**src/rtl/readout_pkg.sv**
```systemverilog
// Shared constants and state encoding for the result read port.
package readout_pkg;

    localparam int unsigned ADDR_W    = 8;
    localparam int unsigned RES_DEPTH = 32;
    localparam int unsigned MEM_AW    = 5;
    localparam int unsigned DATA_W    = 18;
    localparam int unsigned HALF_W    = DATA_W / 2;

    typedef enum logic [2:0] {
        ST_IDLE  = 3'd0,
        ST_ISSUE = 3'd1,
        ST_WAIT  = 3'd2,
        ST_LO    = 3'd3,
        ST_HI    = 3'd4
    } state_t;

endpackage

```
**src/rtl/result_readout.sv**
```systemverilog
// Result read port: fetches one 18-bit result word and returns it as two 9-bit halves.
module result_readout
    import readout_pkg::*;
(
    input  logic              clk,
    input  logic              rst,
    input  logic              read_n,
    input  logic [ADDR_W-1:0] r_addr,
    input  logic              busy_in,
    output logic              ry,
    output logic [HALF_W-1:0] read_data,
    output logic              mem_cen_n,
    output logic [MEM_AW-1:0] mem_addr,
    input  logic [DATA_W-1:0] mem_rdata
);

    state_t            state;
    state_t            state_d;
    logic              accept;
    logic              in_range;
    logic              oor;
    logic [DATA_W-1:0] word;

    assign in_range = (r_addr < ADDR_W'(RES_DEPTH));

    // State register
    always_ff @(posedge clk or negedge rst) begin
        if (!rst) begin
            state <= ST_IDLE;
        end else begin
            state <= state_d;
        end
    end

    // Next state, request acceptance and ready; ry is held low during reset
    always_comb begin
        state_d = state;
        accept  = 1'b0;
        ry      = 1'b0;
        case (state)
            ST_IDLE: begin
                ry     = rst & ~busy_in;
                accept = ~read_n & ~busy_in;
                if (accept) begin
                    state_d = ST_ISSUE;
                end
            end
            ST_ISSUE: state_d = ST_WAIT;
            ST_WAIT:  state_d = ST_LO;
            ST_LO:    state_d = ST_HI;
            ST_HI:    state_d = ST_IDLE;
            default:  state_d = ST_IDLE;
        endcase
    end

    // SRAM strobe, captured word and serialized half-word output
    always_ff @(posedge clk or negedge rst) begin
        if (!rst) begin
            mem_cen_n <= 1'b1;
            mem_addr  <= '0;
            oor       <= 1'b0;
            word      <= '0;
            read_data <= '0;
        end else begin
            mem_cen_n <= 1'b1;
            if (accept) begin
                // Truncation is safe: out-of-range indices never enable the SRAM
                mem_addr  <= r_addr[MEM_AW-1:0];
                oor       <= ~in_range;
                mem_cen_n <= ~in_range;
            end
            if (state == ST_WAIT) begin
                word      <= oor ? '0 : mem_rdata;
                read_data <= oor ? '0 : mem_rdata[HALF_W-1:0];
            end
            if (state == ST_LO) begin
                read_data <= word[DATA_W-1:HALF_W];
            end
        end
    end

endmodule
```
**config.mk**
```make
export PLATFORM = ihp-sg13g2
export DESIGN_NAME = result_readout
export DESIGN_NICKNAME = d
export VERILOG_FILES = /design/src/rtl/readout_pkg.sv /design/src/rtl/result_readout.sv
export SDC_FILE = /design/constraint.sdc
export NUM_CORES = 1
export LEC_CHECK = 0
export BUFFER_PORTS_ARGS = -buffer_cell sg13g2_buf_4
export CELL_PAD_IN_SITES_DETAIL_PLACEMENT = 1
export CELL_PAD_IN_SITES_GLOBAL_PLACEMENT = 2
export CORE_UTILIZATION = 30
export CTS_CLUSTER_SIZE = 4
export DETAILED_ROUTE_END_ITERATION = 8
export GPL_TIMING_DRIVEN = 0
export PLACE_DENSITY_LB_ADDON = 0.25
export RECOVER_POWER = 25
export SYNTH_ARGS = -nofsm -noshare
export SYNTH_HDL_FRONTEND = slang
export SYNTH_SLANG_ARGS = --single-unit
```
**constraint.sdc**
```tcl
create_clock -name clk -period 0.9 [get_ports clk]
set_clock_uncertainty 0.15 [all_clocks]
set_input_delay 0.09 -clock clk [delete_from_list [all_inputs] [get_ports clk]]
set_output_delay 0.09 -clock clk [all_outputs]
set_load 0.02 [all_outputs]
```
==> results of run 1 <==
==> worst max-delay path, cell delays in order (launching register included) <==
cell      delay [ps]
dfrbpq_2         200
buf_8             80
nor3_2           100
and2_1           120
buf_8             80
==> area by class of cell <==
class,count,share of cell area
multi-input cells,66,0.205
flip-flops and latches,28,0.370
repair buffers,91,0.377
inverters,2,0.00292
clock buffers,5,0.0195
plain buffers,5,0.0263
==> sequential cells by signal, summed over array words and instances, names as in the netlist <==
signal     cells
state          3
mem_addr       5
read_data      9
mem_cen_n      1
oor            1
word           9
==> logic make-up (layout without fill, tap and decap cells) <==
kind of cell           count (synthesis)  in the layout  synth area share
XOR/XNOR                               1              1           0.00661
flip-flops                            28             28             0.624
AND/OR/NAND/NOR                       32             32             0.128
multiplexers                          15             15             0.124
AO/OA/AOI/OAI                         18             18            0.0816
buffers and inverters                  7            103            0.0355
==> power groups by stage <==
stage / Sequential, uW / Clock, uW / Combinational (uW)
finish: 2460 / 465 / 2190
global route: 2500 / 518 / 2350
CTS: 2460 / 467 / 2160
detailed placement: 2480 / 0 / 1520
global placement: 2460 / 0 / 1410
floorplan: 2580 / 0 / 721
==> cell usage after synthesis <==
library cell and n:
a22oi_1 9, and2_1 1, buf_1 2, buf_4 2, buf_8 1, dfrbpq_1 28
inv_1 2, mux2_1 15, nand2_1 9, nand2_2 1, nand2b_1 1, nor2_1 5
nor2_2 2, nor2b_1 10, nor3_1 1, nor3_2 1, o21ai_1 9, or3_1 1
xnor2_1 1
==> routing by layer <==
metal | vias up | share of wire
Metal5 | - | 0
Metal4 | 0 | 0.030
Metal3 | 10 | 0.40
Metal2 | 469 | 0.57
Metal1 | 570 | -
==> per-stage QoR <==
| step | instances | area (um2) | setup TNS, ps | worst slack [ps] |
|---|---|---|---|---|
| 3_3_place_gp | 146 | 2850 | -998 | -57.0 |
| 4_1_cts | 195 | 3710 | -2350 | -129 |
| 3_5_place_dp | 156 | 2920 | -7560 | -401 |
| 2_1_floorplan | 101 | 2200 | 0 | 25.2 |
| 6_report | 197 | 3720 | -2060 | -115 |
| 5_1_grt | 197 | 3720 | -3240 | -166 |
==> worst max-delay path by stage <==
stage / startpoint / end / slack [ps] / cells past startpoint
2_1_floorplan: state[1] / word[10] / 30 / 4
3_3_place_gp: state[0] / read_data[2] / -60 / 3
3_5_place_dp: state[2] / read_data[7] / -400 / 6
4_1_cts: state[2] / ry / -130 / 4
5_1_grt: state[2] / ry / -170 / 4
6_report: state[2] / ry / -110 / 4
==> what timing repair did <==
action	in CTS	in global routing
hold buffers	26	0
pin swaps	14	3
resized for setup	26	6
endpoints found under the setup margin	29	28
setup buffers	9	2
endpoints found under the hold margin	29	0
==> layout by cell type (no fill, tap or decap), types with 7 or more instances in the layout <==
cell type,Yosys,layout
buf_1,2,11
nand2_1,9,8
buf_8,1,7
dlygate4sd3_1,0,26
nor2b_1,10,10
mux2_1,15,15
buf_4,2,51
a22oi_1,9,9
o21ai_1,9,9
dfrbpq_1,28,25
==> metrics.txt, run 1 <==
status=complete, but fails checks; failing checks=negative setup slack; CP arrival=a little under 800 ps; NetSw=approximately 1300 uW; Metal4 usage=0; Metal2 wire length=a little under 3000 um; Switching Share=0.248; mean area per synthesized cell=21.8 um2; Critical Path Fanout Max=2; number of max-cap violations=0; Clk pin slew, worst setup/hold paths=about 50 ps; TritonCTS clock tree=built; largest net degree at the start of global routing=9; worst skew pair latency=~190 ps; Reg2Reg Setup Slack=-110 ps; busiest grt layer=Metal2; synth top area cells=dfrbpq_1, mux2_1, a22oi_1; I/O Pins=46; fraction of final layout cells with drive strength greater than 1=0.381; starting density of the core=0.311; flops & latches, synth=28; Worst R2R Start=state[2]; worst path required time=660 ps; VDD IR max=roughly 6700 uV; max-fanout violation count=0; vias in the first global route=between 1,000 and 1,500; final setup fails=28; unrepaired setup endpoints after global routing=yes; Vias=approximately 1,000; PortBufs=45; DRC=0; H-tree Lvls=2; post-synthesis cell type count=19; core area=about 0.0071 mm2; global-route wire length before repair=8150 um; fillers=approximately 450; multi-input logic area=764 um2; PwrDens=approximately 1400 mW/mm2; horizontal die dimension=approximately 120 um; Hold Violations, Final=0; GRT overflow=0; Routed WL=approximately 5300 um; clock group share of total power=0.091; Hold Path Sink=word[10]; GP Congestion=roughly 0.51; final hold slack=~5 ps; clk root buf=buf_4; Slew headroom=0.907; all-layer global routing usage=0.0526; Seq. cell area=around 0.0014 mm2; antenna viol nets, final=0; CP Capture Type=output port; worst hold path depth=3; Metal2 Track Usage GR=0.141; fin crit share=1.13; WL/cell=between 20 and 30 um; Worst-Margin Slew=between 200 and 250 ps; Worst setup SP type=flop; Combinational Power Share=0.428; worst min-delay path category=in2reg; Die Y=between 100 and 150 um; critical path class=reg2out; Clock Tree Buf Depth=2; CTS Buf Count=5; Die Area=approximately 0.015 mm2; cell taking the most area after synthesis=dfrbpq_1; Internal Pwr Total=between 3000 and 4000 uW; initial antenna violation count=0; Final min period=around 1000 ps; synthesis-to-layout area growth=69.5%; n_diodes=0; RR Endpoint=mem_addr[4]; WL Metal4=roughly 160 um; total power=just over 5000 uW; Final WS setup=-115 ps; # clock sinks=28; final slew viol count=0; Final HPWL DP=3820 um; beginning of the worst hold path=mem_rdata[10]; cell count after synthesis=roughly 100; fmax=a little under 1000 MHz; Metal3 capacity usage during global routing=0.0772; vias per inst=roughly 5.3; row count=22; # Taps=0; post-synth top area share=0.624; final net count=roughly 230; Leakage=about 0.23 uW; wire length on Metal3=about 2100 um; Initial DRC Count=50; register area share after synthesis=0.624; Mapped Area=approximately 0.0022 mm2; TritonRoute pass-1 iters=4; r2r worst-path depth=6; Post-Syn Nets=between 100 and 150; final core utilization=0.527; Seq pwr share=0.481; synth warn=1
(Power assumes the default switching activity.)
==> run 2: changes to the inputs <==
--- a/config.mk
+++ b/config.mk
@@ -5,10 +5,11 @@
 export SDC_FILE = /design/constraint.sdc
 export NUM_CORES = 1
 export LEC_CHECK = 0
+export ABC_AREA = 1
 export BUFFER_PORTS_ARGS = -buffer_cell sg13g2_buf_4
 export CELL_PAD_IN_SITES_DETAIL_PLACEMENT = 1
 export CELL_PAD_IN_SITES_GLOBAL_PLACEMENT = 2
-export CORE_UTILIZATION = 30
+export CORE_UTILIZATION = 29
 export CTS_CLUSTER_SIZE = 4
 export DETAILED_ROUTE_END_ITERATION = 8
 export GPL_TIMING_DRIVEN = 0
==> metrics.txt, run 2 <==
largest net degree at the start of global routing=9 (unchanged); PortBufs=45 (unchanged); # clock sinks=28 (unchanged); GP Congestion=0.504 (-0.67%); GRT overflow=0 (unchanged); Vias=1,300 (+24%); Seq pwr share=0.415 (-0.066); Clock Tree Buf Depth=2 (unchanged); antenna viol nets, final=0 (unchanged); TNS Setup=-4380 ps (-2320 ps); failing checks=negative hold slack, negative setup slack; Slowest cell on crit path=dfrbpq_2; Finished Layout Cells=255 (+29%); Commonest cells post-synth=nand2_1, dfrbpq_1, nor2_1, nor3_1, o21ai_1; Switching Share=0.294 (+0.0459); CTS Buf Count=5 (unchanged); synth top area cells=dfrbpq_1, nand2_1, nor3_1; NetSw=1920 uW (+51%); worst min-delay path category=in2reg; synthesis-to-layout area growth=78.8%; n_diodes=0 (unchanged); post-route cell area=0.00428 mm2 (+15%); Combinational Power Share=0.505 (+0.077); dpl cell area=0.00313 mm2 (+7.1%); fillers=513 (+13%); Routed WL=6570 um (+25%); initial antenna violation count=0 (unchanged); Final min period=1120 ps (+110 ps); Die Y=126 um (+4.4%); CP Capture Type=output port; Final HPWL DP=4380 um (+15%); final setup fails=26 (-7.1%); Final WS setup=-225 ps (-110 ps); Worst setup SP type=flop; Placed Cells=203 (+30%); TritonCTS clock tree=built; register area share after synthesis=0.573 (-0.0512); TritonRoute pass-1 iters=3 (-1); cell count after synthesis=147 (+46%); vias per inst=5.10 (-4.3%); all-layer global routing usage=0.0570 (+0.00433); Leakage=0.244 uW (+7.2%); commonest non-fill, non-tap cell in the layout=buf_4; status=complete, but fails checks; WL/cell=25.8 um (-3.4%); worst path required time=660 ps (about the same); synth warn=1 (unchanged); Critical Path Fanout Max=2 (unchanged); Internal Pwr Total=4610 uW (+20%); Post-Syn Nets=177 (+35%); row count=23 (+4.5%); flops & latches, synth=28 (unchanged); post-synth top area share=0.573 (-0.0512); final hold slack=-1.82 ps (-6.83 ps); worst skew pair latency=200 ps (about the same); fmax=889 MHz (-9.8%); VDD IR max=10,600 uV (+58%); vias in the first global route=1,478 (+24%); clk root buf=buf_4; starting density of the core=0.305 (-0.00595); core area=0.00785 mm2 (+11%); Max stage delay on crit path=220 ps (+20 ps); I/O Pins=46 (unchanged); cells along the critical path=buf_16 > buf_16 > nor3_2 > nand2_2 > nor2_2 > buf_8; Mapped Area=0.00239 mm2 (+8.9%); Setup WS pre-CTS=-376 ps (+25.4 ps); number of max-cap violations=0 (unchanged); max-fanout violation count=0 (unchanged); cell taking the most area after synthesis=dfrbpq_1; mean area per synthesized cell=16.3 um2 (-25%); clock group share of total power=0.080 (-0.011); Initial DRC Count=78 (+56%); final slew viol count=0 (unchanged); Worst-Margin Slew=335 ps (+101 ps); Slew headroom=0.866 (-0.0402); CP arrival=880 ps (+110 ps); largest registers=read_data: 9 flops, word: 9 flops, mem_addr: 5 flops; PwrDens=1530 mW/mm2 (+11%); DRC=0 (unchanged); Hold Violations, Final=1 (+1); final net count=284 (+24%); # Taps=0 (unchanged); Die Area=0.0158 mm2 (+8.9%); prevailing post-synth register cell=dfrbpq_1; fraction of final layout cells with drive strength greater than 1=0.463 (+0.0820); unrepaired setup endpoints after global routing=yes; critical path class=reg2out; H-tree Lvls=2 (unchanged); most frequent cells in the layout=buf_4, nand2_1, dfrbpq_1; total power=6530 uW (+28%); post-synthesis cell type count=17 (-2); global-route wire length before repair=9910 um (+22%); top-count cell post-synth=nand2_1; horizontal die dimension=126 um (+4.4%); CP dominant cell by count=buf_16; fin crit share=1.25 (+0.122); Clk pin slew, worst setup/hold paths=50 ps (about the same)
[run 2: final cells by class]
class | instances | area [um2] | area share
Timing Repair Buffer | 100 | 1590 | 0.372
Sequential cell | 28 | 1380 | 0.321
Multi-Input combinational cell | 107 | 1040 | 0.242
Buffer | 5 | 125 | 0.0292
Clock buffer | 8 | 94.3 | 0.0220
Inverter | 7 | 58.1 | 0.0136
[run 2: cells by family (layout without fill, tap and decap cells)]
kind of cell,after synthesis,count (layout),synth area share
compound gates,14,14,0.0531
buf+inv,12,120,0.0614
flops,28,28,0.573
simple gates,93,93,0.312
[run 2: final timing paths]
path | cells after the start | endpoint | slack [ps] | from
max in group asynchronous | 3 | word[15] | 250 | rst
max | 6 | ry | -220 | state[2]
min in group asynchronous | 3 | state[2] | 270 | rst
max reg2reg | 7 | word[13] | -200 | state[2]
min reg2reg | 2 | mem_addr[3] | 140 | mem_addr[3]
min | 4 | read_data[6] | -2 | mem_rdata[6]
[run 2: worst max-delay path: cells and delay by family, from the launching register on]
kind | cells | cell delay (ps)
buffers and inverters | 3 | 240
flip-flops | 1 | 220
AND/OR/NAND/NOR | 3 | 220
[run 2: routing by layer]
metal	wire length [um]	vias to the layer above	part of all wire	GRT usage
Metal2	3820	579	0.58	0.150
Metal5	0	-	0	0
Metal3	2670	8	0.41	0.0861
Metal1	-	713	-	-
Metal4	82	0	0.012	0
[run 2: metrics by stage]
step | utilization | hold WS [ps]
2_1_floorplan | - | 37.0
3_3_place_gp | 0.389 | 114
3_5_place_dp | 0.399 | 117
4_1_cts | 0.518 | 1.09
5_1_grt | 0.546 | 4.82
6_report | 0.546 | -1.82
[run 2: repair_timing]
item,in CTS,in global routing
hold buffers,24,0
setup buffers,16,8
hold endpoints to repair,22,0
pin swaps,12,9
setup endpoints to repair,27,28
resized for setup,46,38
[run 2: power groups by stage]
| stage | clock network [uW] | logic, uW | registers, uW |
|---|---|---|---|
| after floorplan | 0 | 973 | 2810 |
| after global routing | 580 | 3550 | 2750 |
| after global placement | 0 | 1810 | 2670 |
| after detailed placement | 0 | 1940 | 2690 |
| final | 521 | 3300 | 2710 |
| after CTS | 535 | 2880 | 2680 |
==> run 3: changes to the inputs <==
--- a/config.mk
+++ b/config.mk
@@ -9,7 +9,7 @@
 export BUFFER_PORTS_ARGS = -buffer_cell sg13g2_buf_4
 export CELL_PAD_IN_SITES_DETAIL_PLACEMENT = 1
 export CELL_PAD_IN_SITES_GLOBAL_PLACEMENT = 2
-export CORE_UTILIZATION = 29
+export CORE_UTILIZATION = 32
 export CTS_CLUSTER_SIZE = 4
 export DETAILED_ROUTE_END_ITERATION = 8
 export GPL_TIMING_DRIVEN = 0
==> constraint.sdc (replaced) <==
create_clock -name clk -period 1.11 [get_ports clk]
set_clock_uncertainty 0.15 [all_clocks]
set_input_delay 0.111 -clock clk [delete_from_list [all_inputs] [get_ports clk]]
set_output_delay 0.111 -clock clk [all_outputs]
set_load 0.02 [all_outputs]
==> metrics.txt, run 3 (synthesis gave the netlist of run 2 again) <==
worst path required time=850 ps (+190 ps); PwrDens=1190 mW/mm2 (-22%); VDD IR max=9250 uV (-12%); worst skew pair latency=200 ps (about the same); Clk pin slew, worst setup/hold paths=50 ps (about the same); largest registers=read_data: 9 flops, word: 9 flops, mem_addr: 5 flops; failing checks=negative setup slack; CP dominant cell by count=buf_16; fin crit share=1.05; WL/cell=24.2 um (-6.2%); CP Capture Type=output port; I/O Pins=46 (unchanged); final net count=267 (-6.0%); Seq. cell area=0.00138 mm2 (unchanged); Leakage=0.224 uW (-8.1%); TritonCTS clock tree=built; Worst R2R Start=state[2]; CP bufs+invs=3 (unchanged); Worst-Margin Slew=324 ps (-10.9 ps); fraction of final layout cells with drive strength greater than 1=0.366 (-0.0968); commonest non-fill, non-tap cell in the layout=buf_4; fillers=475 (-7.4%); # clock sinks=28 (unchanged); CTS Buf Count=5 (unchanged); status=complete, but fails checks; unrepaired setup endpoints after global routing=yes; Final HPWL DP=4300 um (-1.9%); all-layer global routing usage=0.0550 (-0.00199); horizontal die dimension=121 um (-3.5%); multi-input logic area=934 um2 (-9.8%); critical path's top delay family=simple AND/OR/NAND/NOR gates; PortBufs=45 (unchanged); starting density of the core=0.335 (+0.0299); Hold Violations, Final=0 (-1); Die Y=121 um (-3.5%); H-tree Lvls=2 (unchanged); dpl cell area=0.00313 mm2 (-0.17%); vias per inst=5.14 (+0.83%); GP Congestion=0.485 (-3.8%); Vias=1,208 (-7.1%); clk root buf=buf_4; Clock Tree Buf Depth=2 (unchanged); r2r worst-path depth=8 (+1); CP arrival=910 ps (+30 ps); vias in the first global route=1,352 (-8.5%); Routed WL=5680 um (-14%); number of max-cap violations=0 (unchanged); initial antenna violation count=0 (unchanged); Slowest cell on crit path=dfrbpq_2; cell count along the critical path=6 (unchanged); GRT overflow=0 (unchanged); final setup fails=8 (-69%); synthesis-to-layout area growth=56.1%; Slew headroom=0.871 (+0.00436); worst min-delay path category=in2reg; most frequent cells in the layout=buf_4, nand2_1, dfrbpq_1; core area=0.00715 mm2 (-8.9%); Final min period=between 1000 and 1500 ps; cells along the critical path=buf_16 > buf_16 > nor3_2 > nand2_2 > nor2_2 > buf_8; RR Endpoint=mem_addr[2]; max-fanout violation count=0 (unchanged); CP Capture Point=ry; DRC=0 (unchanged); final hold slack=13.1 ps (+14.9 ps); Max stage delay on crit path=210 ps (about the same); fmax=856 MHz; Reg2Reg Setup Slack=-50 ps (+150 ps); final slew viol count=0 (unchanged); global-route wire length before repair=8780 um (-11%); # Taps=0 (unchanged); largest net degree at the start of global routing=9 (unchanged); row count=22 (-4.3%); TritonRoute pass-1 iters=3 (unchanged); Critical Path Fanout Max=3 (+1); Initial DRC Count=33 (-58%); critical path class=reg2out; crit path launch=state[2]; post-route cell area=0.00374 mm2 (-13%); Final WS setup=-57.7 ps (+167 ps); n_diodes=0 (unchanged); antenna viol nets, final=0 (unchanged); Die Area=0.0148 mm2 (-6.8%); Worst setup SP type=flop
[run 3: cell count changes in the layout (fill, tap and decap cells not counted), moves of 3 or more]
| cell | delta |
|---|---|
| buf_1 | -4 |
| buf_16 | -3 |
| buf_8 | -7 |
| dlygate4sd3_1 | -7 |
| nand2_1 | +5 |
| nand2_2 | -5 |
| nor2_1 | +6 |
| nor2_2 | -6 |
| nor2b_1 | +4 |
| nor2b_2 | -4 |
| nor3_1 | +5 |
| nor3_2 | -5 |
[run 3: worst min-delay path by stage]
stage | startpoint | end | slack [ps] | depth (start not counted)
2_1_floorplan | rst | mem_addr[0] | 60 | 0
6_report | mem_rdata[4] | read_data[4] | 10 | 4
5_1_grt | mem_rdata[5] | read_data[5] | 20 | 4
4_1_cts | mem_rdata[4] | read_data[4] | 3 | 4
3_3_place_gp | word[15] | word[15] | 130 | 2
3_5_place_dp | oor | oor | 130 | 2
[run 3: per-layer routing]
layer / up-vias / wire length (um) / part of all wire / GRT usage
Metal5: - / 0 / 0 / 0
Metal4: 0 / 61 / 0.011 / 0
Metal3: 12 / 2440 / 0.43 / 0.0873
Metal2: 521 / 3180 / 0.56 / 0.139
Metal1: 675 / - / - / -
[run 3: stage by stage]
step	util	total power, uW	setup TNS [ps]	setup slack (ps)	cells
floorplan	-	3060	0	141	147
global placement	0.426	3610	0	11.9	192
detailed placement	0.438	3730	-2750	-243	203
CTS	0.498	4250	-242	-75.1	229
global route	0.523	4710	-931	-133	235
finish	0.523	4450	-306	-57.7	235
[run 3: tightest hold or removal path, cell delays in order]
cell,delay (ps)
buf_4,60
nand2_1,30
nor2b_1,90
nor3_1,40
[run 3: power by group]
group | switching [uW] | internal, uW | total, uW
clock | 201 | 167 | 368
combinational | 916 | 991 | 1910
sequential | 177 | 2000 | 2180
[run 3: area by class of cell]
cell class | count | area share
repair buffers | 83 | 0.322
clock buffers | 5 | 0.0194
plain buffers | 5 | 0.0287
multi-input cells | 107 | 0.250
flip-flops and latches | 28 | 0.368
inverters | 7 | 0.0121
[run 3: timing repair]
action,4_1_cts,5_1_grt
setup buffers,4,6
cloned,0,0
hold buffers,17,0
endpoints found under the setup margin,25,25
gates resized for setup,10,26
pin swaps,2,6
hold endpoints to repair,15,0
